### src/rtl/c_stream_collector.sv
// c_stream_collector: output stage behind the compute wrapper.
// Buffers result beats in a small FIFO and regenerates tlast from the
// configured frame length. It also flags misplaced upstream tlast
// markers and counts completed frames.
module c_stream_collector #(
   parameter int DATA_W = 32,
   parameter int DEPTH  = 8
) (
   input  logic              clk,
   input  logic              rst_n,
   input  logic [DATA_W-1:0] s_axis_c_tdata,
   input  logic              s_axis_c_tvalid,
   output logic              s_axis_c_tready,
   input  logic              s_axis_c_tlast,
   output logic [DATA_W-1:0] m_axis_r_tdata,
   output logic              m_axis_r_tvalid,
   input  logic              m_axis_r_tready,
   output logic              m_axis_r_tlast,
   input  logic [15:0]       cfg_beats,
   output logic              frame_done,
   output logic              err_last,
   output logic [15:0]       frame_count
);

   localparam int AW = $clog2(DEPTH);
   localparam logic [AW:0] FULL_LEVEL = (AW+1)'(DEPTH);

   // Each entry holds {regenerated last, data}
   logic [DATA_W:0] mem_q [DEPTH];
   logic [AW-1:0]   wrPtr_q;
   logic [AW-1:0]   rdPtr_q;
   logic [AW:0]     count_q;
   logic [AW:0]     count_d;
   logic            ready_q;
   logic [15:0]     beatCnt_q;
   logic [15:0]     frameLen_q;
   logic            frameDone_q;
   logic            errLast_q;
   logic [15:0]     frameCount_q;

   logic            push;
   logic            pop;
   logic [15:0]     cfgLen;
   logic [15:0]     curLen;
   logic            expLast;
   logic [DATA_W:0] rdEntry;

   assign push = s_axis_c_tvalid && ready_q;
   assign pop  = (count_q != '0) && m_axis_r_tready;

   // A zero length is treated as a one-beat frame; the first beat of a
   // frame uses the live config, later beats use the latched length.
   assign cfgLen  = (cfg_beats == 16'd0) ? 16'd1 : cfg_beats;
   assign curLen  = (beatCnt_q == 16'd0) ? cfgLen : frameLen_q;
   assign expLast = (beatCnt_q == (curLen - 16'd1));

   // Next occupancy level from this cycle's push and pop
   always_comb begin
      count_d = count_q;
      case ({push, pop})
         2'b10:   count_d = count_q + 1'b1;
         2'b01:   count_d = count_q - 1'b1;
         default: count_d = count_q;
      endcase
   end

   // FIFO storage; contents need no reset because outputs are gated by valid
   always_ff @(posedge clk) begin
      if (push) begin
         mem_q[wrPtr_q] <= {expLast, s_axis_c_tdata};
      end
   end

   // Pointers, occupancy and the registered upstream ready
   always_ff @(posedge clk or negedge rst_n) begin
      if (!rst_n) begin
         wrPtr_q <= '0;
         rdPtr_q <= '0;
         count_q <= '0;
         ready_q <= 1'b0;
      end else begin
         if (push) begin
            wrPtr_q <= wrPtr_q + 1'b1;
         end
         if (pop) begin
            rdPtr_q <= rdPtr_q + 1'b1;
         end
         count_q <= count_d;
         ready_q <= (count_d < FULL_LEVEL);
      end
   end

   // Frame position tracking, completion pulse/counter and tlast checking
   always_ff @(posedge clk or negedge rst_n) begin
      if (!rst_n) begin
         beatCnt_q    <= '0;
         frameLen_q   <= '0;
         frameDone_q  <= 1'b0;
         errLast_q    <= 1'b0;
         frameCount_q <= '0;
      end else begin
         frameDone_q <= push && expLast;
         errLast_q   <= push && (s_axis_c_tlast != expLast);
         if (push) begin
            if (beatCnt_q == 16'd0) begin
               frameLen_q <= cfgLen;
            end
            if (expLast) begin
               beatCnt_q    <= '0;
               frameCount_q <= frameCount_q + 16'd1;
            end else begin
               beatCnt_q <= beatCnt_q + 16'd1;
            end
         end
      end
   end

   assign rdEntry         = mem_q[rdPtr_q];
   assign m_axis_r_tvalid = (count_q != '0);
   assign m_axis_r_tdata  = m_axis_r_tvalid ? rdEntry[DATA_W-1:0] : '0;
   assign m_axis_r_tlast  = m_axis_r_tvalid && rdEntry[DATA_W];
   assign s_axis_c_tready = ready_q;
   assign frame_done      = frameDone_q;
   assign err_last        = errLast_q;
   assign frame_count     = frameCount_q;

endmodule

### config.mk
export PLATFORM = asap7
export DESIGN_NAME = c_stream_collector
export DESIGN_NICKNAME = d
export VERILOG_FILES = /design/src/rtl/c_stream_collector.sv
export SDC_FILE = /design/constraint.sdc
export NUM_CORES = 1
export LEC_CHECK = 0
export ABC_AREA = 0
export BUFFER_PORTS_ARGS = -buffer_cell BUFx2_ASAP7_75t_R
export CAP_MARGIN = 20
export CORE_UTILIZATION = 40
export CORNER = TC
export CTS_CLUSTER_DIAMETER = 40
export DETAILED_ROUTE_END_ITERATION = 12
export PLACE_DENSITY = 0.57
export SETUP_SLACK_MARGIN = 50.0
export SYNTH_ARGS = -nofsm -noshare
export SYNTH_HDL_FRONTEND = slang
export SYNTH_SLANG_ARGS = --single-unit
export TNS_END_PERCENT = 5
### constraint.sdc
# times in ps, capacitances in fF
create_clock -name clk -period 850 [get_ports clk]
set_input_delay 85 -clock clk [delete_from_list [all_inputs] [get_ports clk]]
set_output_delay 85 -clock clk [all_outputs]
set_load 2 [all_outputs]
==> results of run 1 <==
power groups by stage:
stage | combinational [µW] | clock, µW | sequential (µW)
CTS | 1150 | 371 | 1010
global placement | 1140 | 0 | 1030
detailed placement | 1140 | 0 | 1030
floorplan | 1000 | 0 | 1010
finish | 1140 | 364 | 1010
global route | 1210 | 384 | 1030
registers in the layout (all words and copies together), names as in the netlist:
signal and flops:
rdPtr_q 3, wrPtr_q 3, count_q 4, frame_done 1
s_axis_c_tready 1, beatCnt_q 16, mem_q 264, err_last 1
frame_count 16, frameLen_q 16
layer usage:
metal / global-route usage (%) / up-vias / part of all wire, % / routed length, µm
M1: - / 6341 / - / -
M2: 20.1 / 8742 / 43 / 2100
M3: 16.5 / 601 / 48 / 2320
M6: 0 / 0 / 0 / 0
M4: 1.72 / 104 / 6.3 / 305
M5: 1.68 / 0 / 2.7 / 133
M7: 0 / - / 0 / 0
Yosys cell counts (3+ instances only):
| master | instances | area share [%] |
|---|---|---|
| AO21x1 | 280 | 10 |
| NOR2x1 | 273 | 10 |
| DFFHQNx1 | 264 | 32 |
| INVx1 | 188 | 3.5 |
| NAND2x1 | 172 | 6.3 |
| OA211x2 | 134 | 6.6 |
| BUFx2 | 117 | 3.6 |
| OR3x1 | 96 | 3.5 |
| AND3x1 | 65 | 2.4 |
| DFFASRHQNx1 | 61 | 9.7 |
| XNOR2x2 | 35 | 2.4 |
| OA21x2 | 28 | 1.2 |
| AND2x2 | 19 | 0.70 |
| OR4x1 | 19 | 0.81 |
| AND4x1 | 18 | 0.77 |
| AOI21x1 | 14 | 0.69 |
| OAI21x1 | 11 | 0.54 |
| OR5x1 | 10 | 0.49 |
| OR2x2 | 9 | 0.33 |
| BUFx3 | 7 | 0.26 |
| AOI22x1 | 6 | 0.37 |
| XOR2x2 | 6 | 0.40 |
| AOI211x1 | 5 | 0.37 |
| BUFx6f | 5 | 0.31 |
| NOR3x1 | 5 | 0.34 |
| XNOR2x1 | 4 | 0.29 |
| AO22x1 | 3 | 0.17 |
| AOI221x1 | 3 | 0.26 |
cell type report:
class | instances | area (µm²)
clock inverters | 5 | 0.612
inverters | 188 | 8.24
multi-input cells | 1232 | 120
fillers | 2981 | 338
flip-flops and latches | 325 | 100
clock buffers | 31 | 8.03
well taps | 180 | 5.25
tie cells | 61 | 2.67
repair buffers | 122 | 9.43
logic make-up after synthesis:
logic type	Yosys count
other	1
XOR/XNOR	45
adder cells (fa/ha/maj)	1
buffers and inverters	319
flip-flops	325
AO/OA/AOI/OAI	491
AND/OR/NAND/NOR	695
worst reg2reg max path: cells and delay by family (launching register included):
kind / cells / stage delay [ps]
AND/OR/NAND/NOR: 7 / 381
AO/OA/AOI/OAI: 2 / 95
flip-flops: 1 / 86
XOR/XNOR: 1 / 30
metrics by stage:
step | hold slack [ps] | instances
after detailed placement | 62.8 | 2108
final | 20.9 | 2144
after global placement | 63.3 | 2108
after global routing | 14.8 | 2144
after CTS | 12.9 | 2144
after floorplan | 59.2 | 1937
worst max path at each step:
stage	to	slack, ps	cells past startpoint
final	frame_count[14]	239	10
after global routing	frame_count[14]	219	10
after CTS	frame_count[14]	240	10
after detailed placement	frame_count[15]	241	10
after global placement	frame_count[15]	246	10
after floorplan	frame_count[11]	327	13
==> summary.md, run 1 <==
| Metric | Value |
|---|---|
| Yosys warnings | `1` |
| Vias in the first global route | `around 14000` |
| Post-Syn Area per Cell | `0.127 µm²` |
| Setup TNS | `0 ps` |
| Adder-Cell Fraction of Synth Area | `less than 1%` |
| Crit Path Max Fanout | `24` |
| CP bufs+invs | `0` |
| Simple-gate share of the synthesized area | `26.2%` |
| Chip width | `26.4 µm` |
| Final RePlAce weighted congestion | `approximately 0.55` |
| Port Buffers | `about 110` |
| Layout cell share with drive strength beyond 1 | `around a fifth` |
| Hold Path End | `frameLen_q[7]` |
| Most common cell after layout, fill and taps aside | `AO21x1` |
| Pins Over Slew Limit | `0` |
| XOR/XNOR Fraction of Synth Area | `3.06%` |
| Total internal power | `~1700 µW` |
| CTS sink cnt | `~330` |
| Worst setup path startpoint | `beatCnt_q[1]` |
| Worst R2R Setup Slack | `~240 ps` |
| Setup crit end kind | `flip-flop` |
| Core area | `between 500 and 600 µm²` |
| Clk slew on worst S/H paths | `around 16 ps` |
| Pleak | `slightly below 0.2 µW` |
| Die Y | `~26 µm` |
| Via/cell ratio | `7.36` |
| Clock share of power | `between 10% and 20%` |
| CTS HTree Levels | `1` |
| Main synth FF type | `DFFHQNx1` |
| Initial DRC count | `between 300 and 400` |
| TritonCTS buffer count | `20` |
| Max-slew headroom | `between 20 and 25%` |
| Status | `finished, final reports clean` |
| Sequential cell area fraction in the yosys report | `42.0%` |
| Cell Rows | `90` |
| CTS Buffer Depth | `3` |
| Routed Antenna Nets | `0` |
| Pin count of the biggest net entering global routing | `~160` |
| FF+latch count, synth | `325` |
| Clock latency at the later pin of the worst-skew pair | `slightly above 90 ps` |
| Worst slack at placement | `between 200 and 250 ps` |
| Number of setup buffers added after CTS | `0` |
| # setup viols final | `0` |
| Total gr overflow | `0` |
| Syn Inst Count | `~1900` |
| CTS tree | `built` |
| Starting Density | `about two fifths` |
| Die area | `~700 µm²` |
| Fmax | `~1600 MHz` |
| Final Hold Violating Endpoints | `0` |
| Max Cap Viol | `0` |
| RSZ-0062 raised after global routing | `false` |
| Number of gates resized after CTS | `0` |
| Fin nets | `between 2000 and 2500` |
| Slowest library cell on the worst path | `OR4x1` |
| Async set-or-reset flop fraction in the synthesized netlist | `around a fifth` |
| Worst Tran Pin Value | `roughly 240 ps` |
| I/O pins | `~110` |
| Startpoint types | `flip-flop` |
| Period utilization | `~70%` |
| Largest family of logic cells by synthesized area | `simple AND/OR/NAND/NOR gates` |
| DP Wirelength | `2890 µm` |
| Worst Skew | `~11 ps` |
| Cts-stage hold buffer count | `0` |
| Critical R2R Capture | `frame_count[14]` |
| DRT Pass-1 Iters | `4` |
| Syn Std Cell Area | `around 240 µm²` |
| Yosys cell types | `43` |
| Max IR drop VDD | `between 4 and 5 mV` |
| R2R depth | `10` |
| Compound-gate portion of the synthesized area | `a little over a fifth` |
| Routed via count | `about 16000` |
| WP data required | `922 ps` |
| Worst Setup Slack, final | `239 ps` |
| HP Start | `cfg_beats[7]` |
| Type of the worst setup path | `reg -> reg` |
| Pwr per Cell Area | `around 9900 mW/mm²` |
| Residual DRC | `0` |
| Placement Cell Area | `245 µm²` |
| Switching Share | `between 30% and 40%` |
| WL per Instance | `2.27 µm` |
| Global-route wire length before repair | `7550 µm` |
| Clock Tree Root | `BUFx8` |
| ANT cells | `0` |
| Max stage delay on crit path | `between 90 and 100 ps` |
| Power Total | `around 2500 µW` |
| Synth-to-Final Area Change | `6.66%` |
| Hold path depth | `2` |
| GRT Total Usage | `about 8.2%` |
| Hold Crit Class | `in -> reg` |
| Final Cell Area | `between 200 and 300 µm²` |
| Crit path arrival time | `683 ps` |
| Seq pwr share | `between 40% and 50%` |
| Most frequent cells in the layout | `AO21x1 (280), NOR2x1 (273), DFFHQNx1 (264)` |
| Part of the power in combinational logic | `a little under half` |
| Cell Chain, Critical Path | `AND4x2, AND2x4, NAND2x1, AO32x1, AND3x1, AO211x2, OR5x1, OR4x1, OR4x1, XNOR2x2` |
| NetSw | `roughly 860 µW` |
| Worst R2R Start | `beatCnt_q[1]` |
| Kind of cell adding the most delay to the critical path | `simple AND/OR/NAND/NOR gates` |
| Most used cell, CP | `OR4x1` |
| Util after Layout | `42.9%` |
| Final min period | `between 600 and 700 ps` |
| Final wirelength | `about 4900 µm` |
Note: power is estimated with default switching activity, not from simulation.
==> inputs of run 2 (changes only) <==
--- a/config.mk
+++ b/config.mk
@@ -5,7 +5,7 @@
 export SDC_FILE = /design/constraint.sdc
 export NUM_CORES = 1
 export LEC_CHECK = 0
-export ABC_AREA = 0
+export ABC_AREA = 1
 export BUFFER_PORTS_ARGS = -buffer_cell BUFx2_ASAP7_75t_R
 export CAP_MARGIN = 20
 export CORE_UTILIZATION = 40
==> constraint.sdc (replaced) <==
# times in ps, capacitances in fF
create_clock -name clk -period 615 [get_ports clk]
set_input_delay 61.5 -clock clk [delete_from_list [all_inputs] [get_ports clk]]
set_output_delay 61.5 -clock clk [all_outputs]
set_load 2 [all_outputs]
==> summary.md, run 2 <==
| Metric | Value |
|---|---|
| Status | `finished, final reports clean` |
| Final min period | `~550 ps` |
| TritonCTS buffer count | `20` |
| Period utilization | `89.0%` |
| R2R depth | `19` |
| Crit path arrival time | `619 ps` |
| WP data required | `687 ps` |
| Syn Std Cell Area | `241 µm²` |
| Async set-or-reset flop fraction in the synthesized netlist | `about a fifth` |
| Vias in the first global route | `14400` |
| Post-Layout Cell Count | `2154` |
| WL M2 | `roughly 2200 µm` |
| Core area | `about 600 µm²` |
| Fmax | `roughly 1800 MHz` |
| Pin count of the biggest net entering global routing | `between 60 and 70` |
| Top-count cell post-synth | `AO21x1` |
| Chip width | `roughly 27 µm` |
| Die Y | `26.6 µm` |
| Routed via count | `about 16000` |
| Routed Antenna Nets | `0` |
| Yosys cell types | `40` |
| DRT Pass-1 Iters | `4` |
| Fin nets | `2014` |
| Residual DRC | `0` |
| DP Wirelength | `around 3200 µm` |
| Most frequent cells in the layout | `AO21x1 (413), NOR2x1 (343), DFFHQNx1 (264)` |
| Clock Tree Root | `BUFx8` |
| CTS Buffer Depth | `3` |
| Max-slew headroom | `36.3%` |
| Crit Path Max Fanout | `7` |
| # setup viols final | `0` |
| Main synth FF type | `DFFHQNx1` |
| Type of the worst setup path | `reg -> reg` |
| DR WL M3 | `~2500 µm` |
| Clock latency at the later pin of the worst-skew pair | `94 ps` |
| CTS tree | `built` |
| I/O pins | `~110` |
| FF+latch count, synth | `325` |
| Hold Crit Class | `in -> reg` |
| RSZ-0062 raised after global routing | `true` |
| Global-route wire length before repair | `7970 µm` |
| Sequential Area | `roughly 100 µm²` |
| Yosys warnings | `1` |
| Starting Density | `just over 40%` |
| Worst Tran Pin Value | `roughly 200 ps` |
| Final wirelength | `5200 µm` |
| Final RePlAce weighted congestion | `about 0.55` |
| Port Buffers | `between 100 and 150` |
| Hold path depth | `2` |
| Dpl cells | `2072` |
| Max IR drop VDD | `3.51 mV` |
| Top cell types by occurrence after synthesis | `AO21x1 (413), NOR2x1 (345), DFFHQNx1 (264), BUFx2 (116), INVx1 (106)` |
| Top-area cell type share of the netlist area | `roughly a third` |
| Uppermost layer routed | `M5` |
| Setup TNS | `0 ps` |
| Initial DRC count | `295` |
| Setup crit end kind | `flip-flop` |
| Area occupied by multi-input gates | `about 130 µm²` |
| Final Hold Violating Endpoints | `0` |
| Max Cap Viol | `0` |
| Power Total | `3520 µW` |
| ANT cells | `0` |
| Cell Rows | `90` |
| Layout cell share with drive strength beyond 1 | `between 20% and 30%` |
| Via/cell ratio | `approximately 7.4` |
| Clk slew on worst S/H paths | `about 17 ps` |
| Die area | `between 700 and 800 µm²` |
| Pleak | `between 0.2 and 0.25 µW` |
| Startpoint types | `flip-flop` |
| M4 wire length | `~340 µm` |
| CTS sink cnt | `between 300 and 400` |
| WL per Instance | `between 2 and 2.5 µm` |
| Worst R2R Setup Slack | `68 ps` |
| Post-Syn Area per Cell | `approximately 0.13 µm²` |
| Pins Over Slew Limit | `0` |
| Synth-to-Final Area Change | `9.05%` |
| Sequential cell area fraction in the yosys report | `about two fifths` |
| Area leader, netlist | `DFFHQNx1` |
| Most common cell after layout, fill and taps aside | `AO21x1` |
| Top reg by flops | `mem_q` |
| Syn Inst Count | `around 1800` |
| Max reg flops | `around 260` |
| Total gr overflow | `0` |
| GRT Total Usage | `under 10%` |
| Top post-synthesis cells by area | `DFFHQNx1 (32%), AO21x1 (15%), NOR2x1 (13%)` |
| Worst Skew | `10.9 ps` |
| Pwr per Cell Area | `roughly 13000 mW/mm²` |
| CTS HTree Levels | `1` |
| Fill cell total of the finished layout | `~2900` |
run 2: cell types whose count changed after synthesis, moves of 27 or more:
cell,before,now
AND3x1,65,18
AO21x1,280,413
AOI21x1,14,41
AOI221x1,3,32
INVx1,188,106
NAND2x1,172,71
NOR2x1,273,345
OA211x2,134,29
OA21x2,28,79
OAI21x1,11,64
OR3x1,96,30
XNOR2x2,35,3
XOR2x2,6,44
run 2: repair_timing:
action	in CTS	in global routing
gates resized for setup	1	2
pin swaps	2	1
hold endpoints to repair	167	9
endpoints found under the setup margin	8	32
setup buffers	4	10
hold buffers	30	2
run 2: routing by layer:
metal | track usage (%) | up-vias
M5 | 1.35 | 0
M7 | 0 | -
M1 | - | 6286
M6 | 0 | 0
M2 | 21.7 | 8954
M3 | 18.0 | 632
M4 | 1.37 | 89
run 2: layout make-up:
class | instances | share of cell area [%]
clock buffers | 31 | 2.89
clock inverters | 5 | 0.261
inverters | 109 | 1.86
multi-input cells | 1248 | 48.0
flip-flops and latches | 325 | 38.1
well taps | 180 | 2.00
tie cells | 61 | 1.01
repair buffers | 195 | 5.95
run 2: kinds of logic (layout without fill, tap and decap cells):
family	count (synthesis)	in the layout	share of synthesized area (%)
buffers and inverters	237	340	6.21
flip-flops	325	325	41.5
adder cells (fa/ha/maj)	1	1	0.0846
other	1	61	0.0181
AO/OA/AOI/OAI	662	662	27.8
AND/OR/NAND/NOR	538	538	21.3
XOR/XNOR	47	47	3.12
run 2: path summary, 6_finish.rpt:
kind / from / endpoint
min reg2reg: mem_q[4][32] / mem_q[4][32]
min: s_axis_c_tdata[28] / mem_q[2][28]
min in group asynchronous: rst_n / frameLen_q[14]
max: beatCnt_q[8] / frame_count[2]
max in group asynchronous: rst_n / count_q[1]
max reg2reg: beatCnt_q[8] / frame_count[2]
run 2: critical path, cell delays in order, from the launching register on:
cell and delay [ps]:
DFFASRHQNx1 75, NAND2x1 35, NOR2x2 22, NAND2x2 27
INVx2 15, NAND2x2 22, BUFx3 32, OAI21x1 28
NOR2x1 30, NAND2x1 29, OAI21x1 27, INVx1 14
OAI21x1 20, AOI21x1 20, NAND2x2 19, NOR2x2 20
NAND3x2 26, BUFx6f 33, NOR2x2 15, NOR2x2 10
run 2: power by group:
part / total, µW / internal, µW / switching [µW] / leakage [µW]
Sequential: 1360 / 1140 / 211 / 0.0705
Combinational: 1680 / 852 / 825 / 0.120
Clock: 488 / 260 / 228 / 0.0123
run 2: per-stage QoR:
stage          setup slack [ps]  area, µm²  util [%]  hold slack (ps)
2_1_floorplan              99.5        244         -             40.3
3_3_place_gp               32.9        251      42.1             65.9
3_5_place_dp               26.3        251      42.1             65.9
4_1_cts                    47.5        262      44.0           0.0115
5_1_grt                    45.1        263      44.2            0.996
6_report                   67.8        263      44.2             4.22
==> inputs of run 3 (changes only) <==
==> constraint.sdc (replaced) <==
# times in ps, capacitances in fF
create_clock -name clk -period 615 [get_ports clk]
set_input_delay 153.75 -clock clk [delete_from_list [all_inputs] [get_ports clk]]
set_output_delay 153.75 -clock clk [all_outputs]
set_load 2 [all_outputs]
==> summary.md, run 3 (synthesis results as in run 2) <==
| Metric | Value |
|---|---|
| RSZ-0062 raised after global routing | `true` |
| Slowest library cell on the worst path | `DFFASRHQNx1` |
| Type of the worst setup path | `reg -> out` |
| Kind of cell adding the most delay to the critical path | `buffers and inverters` |
| Max reg flops | `264` |
| Die area | `705 µm²` |
| Core area | `596 µm²` |
| Fmax | `approximately 1800 MHz` |
| Status | `finished, final reports clean` |
| Pwr per Cell Area | `roughly 13000 mW/mm²` |
| GRT Total Usage | `~9%` |
| Pleak | `0.203 µW` |
| Max-slew headroom | `about 37%` |
| Layout cell share with drive strength beyond 1 | `21.1%` |
| Cell Chain, Critical Path | `INVx4, BUFx10, OR3x1, OA211x2, AOI221x1, BUFx2` |
| CTS Buffer Depth | `3` |
| Final wirelength | `between 5000 and 6000 µm` |
| Hold Crit Class | `reg -> reg` |
| Pin count of the biggest net entering global routing | `67` |
| WP data required | `461 ps` |
| Clock latency at the later pin of the worst-skew pair | `between 90 and 100 ps` |
| Starting Density | `40.5%` |
| Final Cell Area | `~260 µm²` |
| Max stage delay on crit path | `between 70 and 80 ps` |
| CTS HTree Levels | `1` |
| Global-route wire length before repair | `between 7000 and 8000 µm` |
| M4 wire length | `321 µm` |
| Clock Tree Root | `BUFx8` |
| Clock share of power | `between 10% and 20%` |
| # setup viols final | `0` |
| Cell Rows | `90` |
| Routed Antenna Nets | `0` |
| Crit Path Max Fanout | `42` |
| Final min period | `~550 ps` |
| WL per Instance | `2.45 µm` |
| Switching Share | `a little over a third` |
| Total gr overflow | `0` |
| CTS sink cnt | `325` |
| Placement Cell Area | `between 200 and 300 µm²` |
| Final Hold Violating Endpoints | `0` |
| Most frequent cells in the layout | `AO21x1 (413), NOR2x1 (344), DFFHQNx1 (264)` |
| Total internal power | `2250 µW` |
| WL M2 | `2240 µm` |
| Clk slew on worst S/H paths | `approximately 16 ps` |
| Routed via count | `~16000` |
| Pins Over Slew Limit | `0` |
| Setup TNS | `0 ps` |
| DP Wirelength | `between 3000 and 4000 µm` |
| Fin nets | `between 1500 and 2000` |
| Startpoint types | `flip-flop` |
| Final RePlAce weighted congestion | `roughly 0.55` |
| Worst Tran Pin Value | `203 ps` |
| Worst Skew | `11.1 ps` |
| Setup crit end kind | `output pin` |
| Port Buffers | `roughly 110` |
| Via/cell ratio | `around 7.5` |
| Cts-stage hold buffer count | `0` |
| Vias in the first global route | `around 15000` |
| Synth-to-Final Area Change | `8.49%` |
| Top reg by flops | `mem_q` |
| DR WL M3 | `around 2500 µm` |
| Max IR drop VDD | `approximately 4.0 mV` |
| CTS tree | `built` |
| Seq pwr share | `38.5%` |
| NetSw | `between 1000 and 1500 µW` |
| Max Cap Viol | `0` |
| Chip width | `26.6 µm` |
| Residual DRC | `0` |
| Part of the power in combinational logic | `47.6%` |
| I/O pins | `roughly 110` |
| Period utilization | `between 80% and 90%` |
| Initial DRC count | `between 300 and 400` |
| DRT Pass-1 Iters | `4` |
| CP bufs+invs | `3` |
| Crit path arrival time | `slightly below 400 ps` |
| Most common cell after layout, fill and taps aside | `AO21x1` |
| Die Y | `about 27 µm` |
| ANT cells | `0` |
| TritonCTS buffer count | `20` |
==> run 3: cell types whose count changed in the layout (fill, tap and decap cells not counted), sizes merged <==
cell     previous run  this run
BUF               226       195
CKINVDC             1         2
INV               113       112
NAND3              14        15
==> run 3: worst paths after layout <==
kind / depth (start not counted) / to / startpoint / slack, ps
min: 3 / mem_q[7][32] / mem_q[7][32] / 67
max reg2reg: 18 / frame_count[13] / beatCnt_q[8] / 81
max: 6 / m_axis_r_tdata[29] / rdPtr_q[0] / 63
min in group asynchronous: 1 / beatCnt_q[12] / rst_n / 98
min reg2reg: 3 / mem_q[7][32] / mem_q[7][32] / 67
max in group asynchronous: 2 / err_last / rst_n / 396
==> run 3: metrics by stage <==
stage | hold slack [ps] | cells | worst slack [ps] | util (%) | power [µW]
finish | 66.6 | 2124 | 63.5 | 43.9 | 3520
global route | 68.7 | 2124 | 44.4 | 43.9 | 3650
CTS | 65.9 | 2117 | 48.8 | 43.8 | 3530
detailed placement | 65.4 | 2073 | 16.6 | 42.2 | 3030
global placement | 65.9 | 2073 | 22.3 | 42.2 | 3020
floorplan | 63.6 | 1871 | 69.2 | - | 2780
==> run 3: layer usage <==
metal  GRT usage [%]  share of wire [%]
M7                 0                  0
M6                 0              0.058
M5              1.52                2.5
M4              1.59                6.2
M3              17.9                 48
M2              21.6                 43
==> run 3: layout make-up <==
cell class                 count  area (µm²)
clock buffer                  30        7.55
tie                           61        2.67
clock inverter                 5       0.933
inverter                     109        4.88
sequential                   325         100
tap                          180        5.25
multi-input combinational   1249         126
timing repair buffer         165        14.0
fill                        2960         334
==> run 3: worst reg2reg max path: stages, from the launching register on <==
cell,delay [ps]
DFFASRHQNx1,74
NAND2x1,34
NOR2x2,23
NAND2x2,16
BUFx3,36
OAI21x1,18
OAI21x1,20
NOR2x2,35
BUFx3,31
XOR2x2,36
NOR2x1,12
OAI21x1,16
NOR3x1,20
NAND3x1,25
INVx1,29
NAND3x2,25
BUFx3,37
NOR2x1,16
NOR2x1,11
==> run 3: what timing repair did <==
| item | in CTS | in global routing |
|---|---|---|
| setup buffers | 9 | 6 |
| pin swaps | 0 | 3 |
| endpoints found under the setup margin | 44 | 45 |
| gates resized for setup | 7 | 7 |
| gates cloned | 0 | 1 |
==> run 3: power by group through the flow <==
stage               registers [µW]  clock network, µW  logic [µW]
CTS                           1350                497        1680
finish                        1350                488        1670
global placement              1380                  0        1640
detailed placement            1380                  0        1650
global route                  1370                514        1760
floorplan                     1350                  0        1430
